### src/rtl/gpo_core_fifo_addr.sv
// -----------------------------------------------------------------------------
// gpo_core_fifo_addr
//
// GPO channel core. 128-bit command words whose address field matches
// DEST_VAL are compacted to 64 bits ({header, data}), queued in a FIFO and
// issued to one output device over a valid/ready handshake. An override mode
// forces override_value onto the output without disturbing the queue, and
// dropped words are reported with an error code and the offending word.
//
// Optional feature macro: GPO_ERROR_COUNT_EN
//   defined   : error_count is a 16-bit saturating count of error events
//   undefined : error_count is tied to zero
//
// Parameters
//   DEST_VAL       channel address this core responds to
//   CHANNEL_LENGTH address width taken from gpo_in[96 +: CHANNEL_LENGTH] (1..32)
//   FIFO_DEPTH     queue entries, power of two (2..64)
//
// Ports
//   CLK100MHZ       system clock, rising edge
//   resetn          asynchronous active-low reset
//   counter_matched timestamp compare hit for gpo_in this cycle
//   gpo_in          command word: [127:96] header/address, [31:0] data
//   override_en     level: present override_value instead of queued words
//   override_value  override payload
//   gpo_out_ready   downstream accepts the current word
//   gpo_out_valid   gpo_out holds a word to issue (registered)
//   gpo_out         issued word (registered)
//   selected        one-cycle pulse after each accepted issue
//   fifo_level      words waiting in the queue (output stage excluded)
//   error_valid     one-cycle pulse on an error
//   error_code      01 overflow, 10 override conflict; held until next error
//   error_data      offending command word; held until next error
//   error_count     saturating error counter (see macro above)
// -----------------------------------------------------------------------------
module gpo_core_fifo_addr #(
  parameter logic [14:0] DEST_VAL       = 15'h0,
  parameter int          CHANNEL_LENGTH = 12,
  parameter int          FIFO_DEPTH     = 4
) (
  input  logic                          CLK100MHZ,
  input  logic                          resetn,
  input  logic                          counter_matched,
  input  logic [127:0]                  gpo_in,
  input  logic                          override_en,
  input  logic [63:0]                   override_value,
  input  logic                          gpo_out_ready,
  output logic                          gpo_out_valid,
  output logic [63:0]                   gpo_out,
  output logic                          selected,
  output logic [$clog2(FIFO_DEPTH):0]   fifo_level,
  output logic                          error_valid,
  output logic [1:0]                    error_code,
  output logic [127:0]                  error_data,
  output logic [15:0]                   error_count
);

  localparam int              AW       = $clog2(FIFO_DEPTH);
  localparam int              CW       = AW + 1;
  localparam logic [CW-1:0]   DEPTH_C  = CW'(FIFO_DEPTH);
  localparam logic [31:0]     DEST_EXT = 32'(DEST_VAL);

  localparam logic [1:0]      ERR_OVERFLOW = 2'b01;
  localparam logic [1:0]      ERR_CONFLICT = 2'b10;

  // Output stage: ST_FULL means stage_word holds a queued word not yet issued.
  typedef enum logic {ST_EMPTY, ST_FULL} state_t;

  state_t        state, state_nxt;
  logic [63:0]   mem [FIFO_DEPTH];
  logic [AW-1:0] wr_ptr, rd_ptr;
  logic [CW-1:0] count;
  logic [63:0]   stage_word, stage_word_nxt;
  logic          ovr_q;

  logic match, fifo_empty, fifo_full;
  logic stage_acc, pop, push, overflow, conflict, err_evt;

  assign match      = counter_matched &
                      (gpo_in[96 +: CHANNEL_LENGTH] == DEST_EXT[CHANNEL_LENGTH-1:0]);
  assign fifo_empty = (count == '0);
  assign fifo_full  = (count == DEPTH_C);
  assign fifo_level = count;

  // NOTE: every signal written here gets a default first, so no path leaves it
  // unassigned and no latch is inferred.
  always_comb begin
    state_nxt      = state;
    stage_word_nxt = stage_word;

    // The stage word is only being accepted when it, not the override
    // payload, is what the downstream currently sees.
    stage_acc = (state == ST_FULL) & ~ovr_q & gpo_out_ready;

    // No pops while override is asserted: the queue is frozen.
    pop  = ((state == ST_EMPTY) | stage_acc) & ~fifo_empty & ~override_en;
    // A full queue can still take a word when a pop frees a slot this edge.
    push     = match & ~override_en & (~fifo_full | pop);
    overflow = match & ~override_en & fifo_full & ~pop;
    conflict = match & override_en;
    err_evt  = overflow | conflict;

    if (pop) begin
      state_nxt      = ST_FULL;
      stage_word_nxt = mem[rd_ptr];
    end else if (stage_acc) begin
      state_nxt      = ST_EMPTY;
    end
  end

  // NOTE: the queue storage has no reset; its content is meaningless until
  // written, and the pointers/count (which are reset) decide what is valid.
  always_ff @(posedge CLK100MHZ) begin
    if (push) mem[wr_ptr] <= {gpo_in[127:96], gpo_in[31:0]};
  end

  // NOTE: sequential state uses non-blocking assignments so every register
  // samples the pre-edge values regardless of statement order.
  always_ff @(posedge CLK100MHZ or negedge resetn) begin
    if (!resetn) begin
      state         <= ST_EMPTY;
      stage_word    <= '0;
      ovr_q         <= 1'b0;
      wr_ptr        <= '0;
      rd_ptr        <= '0;
      count         <= '0;
      gpo_out_valid <= 1'b0;
      gpo_out       <= '0;
      selected      <= 1'b0;
      error_valid   <= 1'b0;
      error_code    <= '0;
      error_data    <= '0;
    end else begin
      state      <= state_nxt;
      stage_word <= stage_word_nxt;
      ovr_q      <= override_en;

      // Outputs are registered; override takes the output with one cycle of
      // latency and the retained stage word comes back once it drops.
      gpo_out_valid <= override_en | (state_nxt == ST_FULL);
      gpo_out       <= override_en ? override_value : stage_word_nxt;
      selected      <= gpo_out_valid & gpo_out_ready;

      if (push) wr_ptr <= wr_ptr + AW'(1);
      if (pop)  rd_ptr <= rd_ptr + AW'(1);

      unique case ({push, pop})
        2'b10:   count <= count + CW'(1);
        2'b01:   count <= count - CW'(1);
        default: count <= count;
      endcase

      error_valid <= err_evt;
      if (err_evt) begin
        error_code <= conflict ? ERR_CONFLICT : ERR_OVERFLOW;
        error_data <= gpo_in;
      end
    end
  end

`ifdef GPO_ERROR_COUNT_EN
  logic [15:0] err_cnt;

  always_ff @(posedge CLK100MHZ or negedge resetn) begin
    if (!resetn) begin
      err_cnt <= '0;
    end else if (err_evt && (err_cnt != 16'hFFFF)) begin
      err_cnt <= err_cnt + 16'd1;
    end
  end

  assign error_count = err_cnt;
`else
  assign error_count = '0;
`endif

endmodule

### config.mk
export PLATFORM = ihp-sg13g2
export DESIGN_NAME = gpo_core_fifo_addr
export DESIGN_NICKNAME = d
export VERILOG_FILES = /design/src/rtl/gpo_core_fifo_addr.sv
export SDC_FILE = /design/constraint.sdc
export NUM_CORES = 1
export LEC_CHECK = 0
export CORE_UTILIZATION = 40
export DETAILED_ROUTE_END_ITERATION = 8
export DONT_BUFFER_PORTS = 1
export MAX_ROUTING_LAYER = Metal4
export PLACE_DENSITY = 0.6
export SYNTH_ARGS = -nofsm -noshare
export SYNTH_HDL_FRONTEND = slang
export SYNTH_SLANG_ARGS = --single-unit
### constraint.sdc
create_clock -name CLK100MHZ -period 2.26 [get_ports CLK100MHZ]
set_clock_uncertainty 0.2 [all_clocks]
set_input_delay 0.113 -clock CLK100MHZ [delete_from_list [all_inputs] [get_ports CLK100MHZ]]
set_output_delay 0.113 -clock CLK100MHZ [all_outputs]
set_load 0.01 [all_outputs]
==> results.py, run 1 <==
metrics = {
    "status": {
        "status": "finished, violations left",
        "violations": "negative hold slack, max-fanout violations",
    },
    "die": {
        "core-area_mm2": 0.0967,
        "io_pins": 413,
        "start_util_pct": 40.4,
        "dieArea_mm2": 0.121,
        "die_h_um": 347,
        "rows": 82,
        "fp.dieW_um": 347,
        "nWellTaps": 0,
    },
    "setup_path": {
        "end_kind": "register",
        "crit_slowest_cell": "dlygate4sd3_1",
        "crit_required_ns": 2.27,
        "crit_arrival_ns": 2.19,
        "critPathTopFamily": "buffers and inverters",
        "critPathMaxFanout": 8,
        "reg2reg_to": "gpo_out[26]$_DFF_PN0_",
        "critical_path_depth": 10,
        "critPathLaunchType": "input pin",
        "r2r_slack_ns": 0.28,
        "crit_type": "input pin to register",
        "slowest_delay_ns": 0.41,
        "crit_end": "mem[0][43]$_DFFE_PP_",
        "reg2reg_from": "fifo_level[2]$_DFFE_PN0P_",
        "startpoint": "gpo_in[105]",
        "crit_buf_inv": 5,
        "crit_chain": "dlygate4sd3_1 -> nor4_2 -> dlygate4sd3_1 -> and2_1 -> nand4_1 -> nor3_1 -> buf_2 -> buf_2 -> buf_1 -> nor2b_1",
        "reg2regPathDepth": 7,
    },
    "logic_synthesis": {
        "synth_comb_area_leader": "multiplexers",
        "synth_xor_area_share_pct": 0.260,
        "syn_avg_cell_area_um2": 31.4,
        "synth_area_mm2": 0.0391,
        "synth_mux_area_share_pct": 27.3,
        "netlist-cell-type-count": 28,
        "syn-instance-count": 1244,
        "synth_warnings": 1,
        "ys_seq_area_share_pct": 66.0,
        "synth_compound_area_share_pct": 0.121,
        "yosys.area_share.simple_pct": 2.27,
        "ys_ff_latch": 526,
    },
    "global_route": {
        "track_usage_pct": 11.0,
        "grt_overflow": 0,
        "grt_pass1_wl_um": 109000,
        "antenna_found_initial": 1,
        "grt_max_degree": 192,
        "grt_pass1_vias": 12900,
    },
    "pwr": {
        "p_seq_share_pct": 52.5,
        "p_per_area_mw_per_mm2": 488,
        "pwr-share-clk_pct": 37.4,
        "ir_drop_v": 0.00828,
        "leakagePower_nw": 3370,
        "p_sw_share_pct": 15.6,
        "p_comb_share_pct": 10.1,
        "p_switching_w": 0.00383,
        "power.internal_w": 0.0207,
    },
    "final_layout": {
        "drive_gt1_share_pct": 8.27,
        "final_nets": 2154,
        "synthToLayoutAreaGrowth_pct": 28.6,
        "final_area_mm2": 0.0502,
    },
    "clock_network": {
        "htree_num_levels": 4,
        "cts_tree": "done",
        "clk_latency_ns": 0.35,
        "clock_path_buffers": 3,
        "cts_buffers": 83,
        "cts_root_buf": "buf_16",
        "postCtsSetupBuffers": 0,
        "clk_pin_slew_ns": 0.02,
        "cts.sinks": 526,
    },
    "timing": {
        "slew_violations": 0,
        "tns_ns": 0,
        "rsz0062_at_grt": "false",
        "fmax_mhz": 459,
        "hold_slack_ns": -0.232,
        "tightestPinTransition_ns": 0.603,
        "min_period_ns": 2.18,
        "drv_fanout": 1,
        "fin_crit_sh_pct": 96.4,
        "hold_viol": 70,
        "maxSlewHeadroom_pct": 76.0,
        "setup_viol": 0,
    },
    "routing": {
        "drtIter0Drc": 552,
        "vias": 11900,
        "route.metal4.wl_um": 1220,
        "ant_nets": 0,
        "drc": 0,
        "firstDrtPassIters": 4,
        "drt-metal2-wl_um": 43300,
        "viasPerCell": 6.06,
        "wl_per_cell_um": 40.1,
        "route.metal3.wl_um": 34600,
        "wirelength_um": 79100,
    },
    "placed_design": {
        "placed_area_mm2": 0.0406,
        "gp_congestion": 0.683,
        "port_buffers": 0,
        "dp_hpwl_um": 52400,
    },
    "hold_path": {
        "hold_path.class": "input pin to async pin",
    },
    "run": {
        "cap_viol_max_count": 0,
    },
}
Yosys cell counts:
master	number	area share [%]
nand3_1	2	0.046
mux2_1	454	21
nand2_1	6	0.11
and4_1	1	0.037
buf_8	24	1.4
and2_1	4	0.093
mux4_1	64	6.2
buf_4	4	0.15
o21ai_1	2	0.046
a21oi_2	1	0.037
nand2b_1	4	0.093
tiehi	1	0.019
inv_1	3	0.042
a221oi_1	1	0.037
tielo	1	0.019
buf_16	12	1.4
nor3_1	4	0.093
xor2_1	1	0.037
and3_2	3	0.098
dfrbpq_1	526	66
nand4_1	2	0.056
nor4_2	2	0.11
buf_2	10	0.23
xnor2_1	6	0.22
nor2_2	1	0.028
buf_1	39	0.72
nor2_1	6	0.11
nor2b_1	60	1.4
metal layers:
metal / global-route usage [%] / part of all wire [%] / up-vias
Metal2: 19.4 / 55 / 5683
Metal3: 13.2 / 44 / 139
Metal1: - / - / 6123
Metal4: 0.0174 / 1.5 / 0
Metal5: - / 0 / -
metrics by stage:
| step | worst slack, ns | cells | total power, W | utilization (%) |
|---|---|---|---|---|
| after global routing | 0.000308 | 1971 | 0.0251 | 51.9 |
| after detailed placement | 0.259 | 1544 | 0.0151 | 42.0 |
| after floorplan | 0.775 | 1514 | 0.0147 | - |
| after CTS | 0.0513 | 1839 | 0.0245 | 49.8 |
| after global placement | 0.254 | 1544 | 0.0151 | 42.0 |
| final | 0.0817 | 1971 | 0.0245 | 51.9 |
flip-flops by register name, indices dropped and copies added (netlist names):
signal / count
fifo_level: 3
stage_word: 64
wr_ptr: 2
rd_ptr: 2
gpo_out: 64
error_valid: 1
state: 1
error_data: 128
gpo_out_valid: 1
selected: 1
mem: 256
ovr_q: 1
error_code: 2
final cells by class:
class	instances	area, um2
fillers	4699	46500
clock inverters	1	7.26
flip-flops and latches	526	25800
clock buffers	97	4400
diodes	1	5.44
repair buffers	447	6340
multi-input cells	624	11700
inverters	3	16.3
tie cells	272	1970
cell usage in the layout (no fill, tap or decap), types with 6 or more instances in the layout:
| cell | netlist | final |
|---|---|---|
| nor2_1 | 6 | 6 |
| dfrbpq_1 | 526 | 526 |
| xnor2_1 | 6 | 6 |
| dlygate4sd3_1 | 0 | 315 |
| tielo | 1 | 16 |
| buf_8 | 24 | 6 |
| mux4_1 | 64 | 64 |
| mux2_1 | 454 | 454 |
| buf_16 | 12 | 97 |
| nand2_1 | 6 | 6 |
| tiehi | 1 | 256 |
| buf_2 | 10 | 43 |
| nor2b_1 | 60 | 60 |
| buf_1 | 39 | 74 |
| buf_4 | 4 | 9 |
power groups by stage:
stage / registers, W / clock network, W / logic, W
2_1_floorplan: 0.0129 / 0 / 0.00182
3_3_place_gp: 0.0130 / 0 / 0.00208
3_5_place_dp: 0.0130 / 0 / 0.00208
4_1_cts: 0.0129 / 0.00924 / 0.00237
5_1_grt: 0.0129 / 0.00961 / 0.00261
6_report: 0.0129 / 0.00916 / 0.00248
cells by family after synthesis:
family          Yosys count
compound gates            4
mux                     518
xor+xnor                  7
simple gates             95
other cells               2
flops                   526
buf+inv                  92
what timing repair did:
| action | 4_1_cts | 5_1_grt |
|---|---|---|
| hold buffers | 197 | 118 |
| hold endpoints to repair | 454 | 120 |
| resized for setup | 0 | 1 |
| setup endpoints to repair | 0 | 1 |
worst min-delay path by stage:
stage	start	to	slack (ns)	depth (start not counted)
final	resetn	stage_word[15]$_DFF_PN0_	-0.23	0
after global routing	gpo_in[73]	error_data[73]$_DFFE_PN0P_	-0.03	2
after CTS	override_value[39]	gpo_out[39]$_DFF_PN0_	0.006	2
after detailed placement	override_en	ovr_q$_DFF_PN0_	-0.05	0
after global placement	override_en	ovr_q$_DFF_PN0_	-0.05	0
after floorplan	override_en	ovr_q$_DFF_PN0_	-0.05	0
No activity file was read; power rests on OpenSTA's default activity.
==> inputs of run 2 (changes only) <==
--- a/config.mk
+++ b/config.mk
@@ -5,11 +5,14 @@
 export SDC_FILE = /design/constraint.sdc
 export NUM_CORES = 1
 export LEC_CHECK = 0
+export CORE_MARGIN = 22
 export CORE_UTILIZATION = 40
+export CTS_CLUSTER_SIZE = 6
 export DETAILED_ROUTE_END_ITERATION = 8
 export DONT_BUFFER_PORTS = 1
 export MAX_ROUTING_LAYER = Metal4
 export PLACE_DENSITY = 0.6
+export REMOVE_ABC_BUFFERS = 1
 export SYNTH_ARGS = -nofsm -noshare
 export SYNTH_HDL_FRONTEND = slang
 export SYNTH_SLANG_ARGS = --single-unit
==> run 2 against run 1 <==
The run still ends with negative hold slack, max-fanout violations unresolved. Sequential share of layout area grew 0.89 points. Critical path type unchanged. Via count shrank 5.2%. Worst hold slack better by 0.011 ns. Total power up 4.5%. Highest routed layer unchanged.
==> results.py, run 2 (synthesized netlist as in run 1, its figures left out) <==
metrics = {
    "status": {
        "status": "finished, violations left",
        "violations": "negative hold slack, max-fanout violations",
    },
    "die": {
        "fp.dieW_um": 356,
        "die_h_um": 356,
        "nWellTaps": 0,
        "start_util_pct": 40.4,
        "dieArea_mm2": 0.127,
        "core-area_mm2": 0.0967,
        "rows": 82,
        "io_pins": 413,
    },
    "pwr": {
        "ir_drop_v": 0.00670,
        "p_per_area_mw_per_mm2": 519,
        "leakagePower_nw": 3420,
    },
    "timing": {
        "fmax_mhz": 444,
        "hold_viol": 69,
        "drv_fanout": 1,
        "min_period_ns": 2.25,
        "tightestPinTransition_ns": 0.495,
        "setup_slack_ns": 0.00528,
        "maxSlewHeadroom_pct": 80.3,
        "slew_violations": 0,
        "fin_crit_sh_pct": 99.8,
        "rsz0062_at_grt": "false",
        "setup_viol": 0,
        "hold_slack_ns": -0.221,
    },
    "routing": {
        "drc": 0,
        "drt-metal2-wl_um": 34600,
        "viasPerCell": 5.98,
        "wirelength_um": 76700,
        "ant_nets": 0,
        "firstDrtPassIters": 4,
        "wl_per_cell_um": 40.5,
        "route.metal4.wl_um": 269,
        "route.metal3.wl_um": 41900,
        "vias": 11300,
        "drtIter0Drc": 412,
    },
    "hold_path": {
        "hold_path.class": "input pin to async pin",
    },
    "setup_path": {
        "crit_buf_inv": 8,
        "end_kind": "register",
        "r2r_slack_ns": 0.26,
        "reg2regPathDepth": 8,
        "critPathLaunchType": "input pin",
        "critPathTopFamily": "buffers and inverters",
        "cp_common_cell": "dlygate4sd3_1",
        "crit_chain": "dlygate4sd3_1 -> dlygate4sd3_1 -> inv_1 -> buf_2 -> a21oi_2 -> buf_8 -> buf_2 -> buf_8 -> mux2_1 -> dlygate4sd3_1",
        "crit_arrival_ns": 2.27,
        "reg2reg_from": "fifo_level[0]$_DFFE_PN0P_",
        "reg2reg_to": "error_data[53]$_DFFE_PN0P_",
        "crit_slowest_cell": "dlygate4sd3_1",
        "slowest_delay_ns": 0.45,
        "crit_required_ns": 2.28,
        "critPathMaxFanout": 8,
        "crit_type": "input pin to register",
    },
    "final_layout": {
        "final_cell_mix": "dfrbpq_1 (526), mux2_1 (454), tiehi (256)",
        "regMostFlops": "mem",
        "biggestRegsByFlops": "mem: 256 flops, error_data: 128 flops",
        "synthToLayoutAreaGrowth_pct": 26.4,
        "drive_gt1_share_pct": 9.40,
        "diodes": 0,
        "final_nets": 2084,
        "largest_reg_flops": 256,
        "fin_util_pct": 51.1,
        "final_common_cell": "dfrbpq_1",
    },
    "global_route": {
        "grt_pass1_wl_um": 111000,
        "grt_max_degree": 176,
        "grt_overflow": 0,
        "grt_pass1_vias": 13200,
        "track_usage_pct": 10.7,
        "antenna_found_initial": 0,
    },
    "clock_network": {
        "clk_latency_ns": 0.34,
        "clk_pin_slew_ns": 0.02,
        "cts.sinks": 526,
        "cts_buffers": 105,
        "clock_path_buffers": 3,
        "cts_root_buf": "buf_16",
        "htree_num_levels": 4,
        "cts_tree": "done",
    },
    "placed_design": {
        "dp_hpwl_um": 51600,
        "pre_cts_slack_ns": 0.195,
        "gp_congestion": 0.747,
        "port_buffers": 0,
    },
    "run": {
        "cap_viol_max_count": 0,
    },
}
-- run 2: changes by cell type in the layout (fill, tap and decap cells not counted), sizes merged --
| cell | before | now |
|---|---|---|
| dlygate4sd3 | 315 | 210 |
| buf | 229 | 258 |
| antennanp | 1 | 0 |
-- run 2: how the worst max path moves through the flow --
stage                            endpoint  slack [ns]  cells after the start                 startpoint
2_1_floorplan         mem[0][0]$_DFFE_PP_       -2.75                      4                override_en
3_3_place_gp         mem[3][50]$_DFFE_PP_        0.25                      7  fifo_level[0]$_DFFE_PN0P_
4_1_cts             gpo_out[53]$_DFF_PN0_        0.03                      8                override_en
3_5_place_dp         mem[3][50]$_DFFE_PP_        0.19                      7  fifo_level[0]$_DFFE_PN0P_
5_1_grt              mem[2][13]$_DFFE_PP_     0.00005                      9                gpo_in[103]
6_report       error_data[53]$_DFFE_PN0P_       0.005                     10                override_en
-- run 2: stage by stage --
step	instances	instance area, um2	total power [W]	hold WS, ns	TNS, ns
floorplan	1425	39500	0.0153	-0.0548	-893.35
global placement	1549	40600	0.0151	-0.0499	0
detailed placement	1551	40600	0.0151	-0.0501	0
CTS	1873	49100	0.0257	0.000147	0
global route	1894	49400	0.0262	0.000436	0
finish	1894	49400	0.0256	-0.221	0
-- run 2: per-layer routing --
metal / vias up / global-route usage, % / part of all wire [%]
Metal3: 40 / 15.1 / 55
Metal4: 0 / 0 / 0.35
Metal2: 5287 / 16.0 / 45
Metal5: - / - / 0
Metal1: 5992 / - / -
-- run 2: final cells by class --
cell class | count | area (um2)
fillers | 4724 | 47300
flip-flops and latches | 526 | 25800
multi-input cells | 624 | 11700
clock buffers | 113 | 5130
repair buffers | 355 | 4760
tie cells | 272 | 1970
inverters | 3 | 16.3
clock inverters | 1 | 7.26
-- run 2: what timing repair did --
| item | 4_1_cts | 5_1_grt |
|---|---|---|
| setup endpoints to repair | 0 | 150 |
| hold buffers | 208 | 2 |
| endpoints found under the hold margin | 443 | 4 |
| setup buffers | 0 | 3 |
| resized for setup | 0 | 11 |
-- run 2: power by group --
group / total, W / internal, W / switching (W)
clock: 0.0104 / 0.00724 / 0.00313
combinational: 0.00239 / 0.00162 / 0.000775
sequential: 0.0129 / 0.0128 / 0.000106
total: 0.0256 / 0.0216 / 0.00401
==> inputs of run 3 (changes only) <==
==> constraint.sdc (replaced) <==
create_clock -name CLK100MHZ -period 2.8 [get_ports CLK100MHZ]
set_clock_uncertainty 0.2 [all_clocks]
set_input_delay 0.14 -clock CLK100MHZ [delete_from_list [all_inputs] [get_ports CLK100MHZ]]
set_output_delay 0.14 -clock CLK100MHZ [all_outputs]
set_load 0.01 [all_outputs]
==> run 3 against run 2 <==
The flow still finishes with violations (negative hold slack, max-fanout violations). Die area is the same. Sequential power shrank 19%. Clock power shrank 20%. Highest routed layer unchanged.
==> results.py, run 3 (synthesized netlist as in run 1, its figures left out) <==
metrics = {
    "routing": {
        "firstDrtPassIters": 4,
        "viasPerCell": 6.04,
        "wl_per_cell_um": 40.7,
        "drtIter0Drc": 423,
        "wirelength_um": 75600,
        "route.metal4.wl_um": 554,
        "vias": 11200,
        "drt-metal2-wl_um": 34100,
        "ant_nets": 0,
        "drc": 0,
        "route.metal3.wl_um": 41000,
    },
    "die": {
        "die_h_um": 356,
        "rows": 82,
        "fp.dieW_um": 356,
        "nWellTaps": 0,
        "core-area_mm2": 0.0967,
        "dieArea_mm2": 0.127,
        "start_util_pct": 40.4,
        "io_pins": 413,
    },
    "final_layout": {
        "final_common_cell": "dfrbpq_1",
        "synthToLayoutAreaGrowth_pct": 25.2,
        "diodes": 0,
        "final_nets": 2050,
        "drive_gt1_share_pct": 8.44,
        "final_area_mm2": 0.0489,
        "fin_util_pct": 50.6,
        "biggestRegsByFlops": "mem: 256 flops, error_data: 128 flops",
        "final_cell_mix": "dfrbpq_1 (526), mux2_1 (454), tiehi (256)",
        "regMostFlops": "mem",
        "largest_reg_flops": 256,
    },
    "setup_path": {
        "crit_required_ns": 2.81,
        "critPathTopFamily": "buffers and inverters",
        "critPathMaxFanout": 8,
        "crit_slowest_cell": "dlygate4sd3_1",
        "slowest_delay_ns": 0.42,
        "crit_type": "input pin to register",
        "end_kind": "register",
        "crit_arrival_ns": 2.80,
        "crit_buf_inv": 7,
        "critPathLaunchType": "input pin",
        "crit_chain": "dlygate4sd3_1 -> nor4_2 -> dlygate4sd3_1 -> and2_1 -> dlygate4sd3_1 -> nand2_1 -> a21oi_2 -> buf_2 -> buf_1 -> buf_2 -> buf_2 -> mux2_1",
    },
    "timing": {
        "rsz0062_at_grt": "false",
        "tightestPinTransition_ns": 0.650,
        "drv_fanout": 3,
        "fin_crit_sh_pct": 99.5,
        "fmax_mhz": 359,
        "hold_slack_ns": -0.191,
        "hold_viol": 68,
        "min_period_ns": 2.79,
        "maxSlewHeadroom_pct": 74.1,
        "setup_viol": 0,
        "slew_violations": 0,
    },
    "placed_design": {
        "placed_area_mm2": 0.0404,
        "gp_congestion": 0.745,
        "port_buffers": 0,
        "dp_hpwl_um": 50800,
    },
    "status": {
        "violations": "negative hold slack, max-fanout violations",
        "status": "finished, violations left",
    },
    "pwr": {
        "p_seq_share_pct": 50.4,
        "p_switching_w": 0.00321,
        "leakagePower_nw": 3440,
        "power.total_w": 0.0206,
        "p_sw_share_pct": 15.6,
        "p_per_area_mw_per_mm2": 422,
        "pwr-share-clk_pct": 40.5,
        "p_comb_share_pct": 9.1,
        "power.internal_w": 0.0174,
        "ir_drop_v": 0.00465,
    },
    "clock_network": {
        "clk_latency_ns": 0.34,
        "postCtsSetupBuffers": 0,
        "cts_buffers": 105,
        "clock_path_buffers": 3,
        "htree_num_levels": 4,
        "clk_pin_slew_ns": 0.02,
        "cts.sinks": 526,
        "cts_root_buf": "buf_16",
        "cts_tree": "done",
    },
    "run": {
        "cap_viol_max_count": 0,
    },
    "global_route": {
        "antenna_found_initial": 0,
        "grt_max_degree": 231,
        "grt_pass1_vias": 12900,
        "grt_overflow": 0,
        "track_usage_pct": 10.6,
        "grt_pass1_wl_um": 109000,
    },
    "hold_path": {
        "hold_path.class": "input pin to async pin",
    },
}
==> run 3: cell count changes in the layout (fill, tap and decap cells not counted), sizes merged <==
cell and delta:
dlygate4sd3 -9, buf -25
==> run 3: final timing paths <==
check,startpoint,to,slack [ns],depth (start not counted)
setup / recovery,gpo_in[105],error_data[81]$_DFFE_PN0P_,0.01,12
hold / removal,resetn,gpo_out[21]$_DFF_PN0_,-0.19,0
setup reg to reg,fifo_level[0]$_DFFE_PN0P_,error_data[81]$_DFFE_PN0P_,0.64,8
hold reg to reg,mem[2][34]$_DFFE_PP_,mem[2][34]$_DFFE_PP_,0.07,1
max in group asynchronous,resetn,error_data[11]$_DFFE_PN0P_,1.65,3
min in group CLK100MHZ,mem[2][34]$_DFFE_PP_,mem[2][34]$_DFFE_PP_,0.07,1
==> run 3: layout make-up <==
| cell class | count | area, um2 |
|---|---|---|
| inverter | 3 | 16.3 |
| clock buffer | 113 | 5130 |
| timing repair buffer | 321 | 4290 |
| tie | 272 | 1970 |
| sequential | 526 | 25800 |
| fill | 4759 | 47800 |
| clock inverter | 1 | 7.26 |
| multi-input combinational | 624 | 11700 |
==> run 3: power groups by stage <==
stage / clock network [W] / registers [W] / logic, W
finish: 0.00836 / 0.0104 / 0.00188
global route: 0.00874 / 0.0104 / 0.00198
CTS: 0.00844 / 0.0104 / 0.00188
detailed placement: 0 / 0.0105 / 0.00165
global placement: 0 / 0.0105 / 0.00166
floorplan: 0 / 0.0107 / 0.00171
==> run 3: metal layers <==
metal   vias up  global-route usage (%)  part of all wire (%)
Metal1     5932                       -                     -
Metal2     5230                    15.8                    45
Metal3       69                    14.9                    54
Metal4        0                 0.00997                  0.73
Metal5        -                       -                     0
==> run 3: repair_timing <==
action | CTS | global route
gates resized for setup | 0 | 3
hold buffers | 194 | 8
endpoints found under the hold margin | 427 | 28
setup endpoints to repair | 0 | 23
==> run 3: worst register-to-register path, stage by stage, from the launching register on <==
cell      delay (ns)
dfrbpq_1        0.26
nor2_2          0.11
nand4_1         0.28
a21oi_2         0.25
buf_2           0.22
buf_1           0.19
buf_2           0.16
buf_2           0.17
mux2_1          0.21
==> run 3: through the flow <==
stage                     setup TNS [ns]  std cells  hold slack (ns)  worst slack [ns]
final                                  0       1860           -0.191            0.0140
after global routing                   0       1860        0.0000903           0.00267
after CTS                              0       1848          0.00786            0.0651
after detailed placement               0       1540          -0.0236             0.614
after global placement                 0       1537          -0.0240             0.672
after floorplan                  -628.98       1425          -0.0278             -2.23
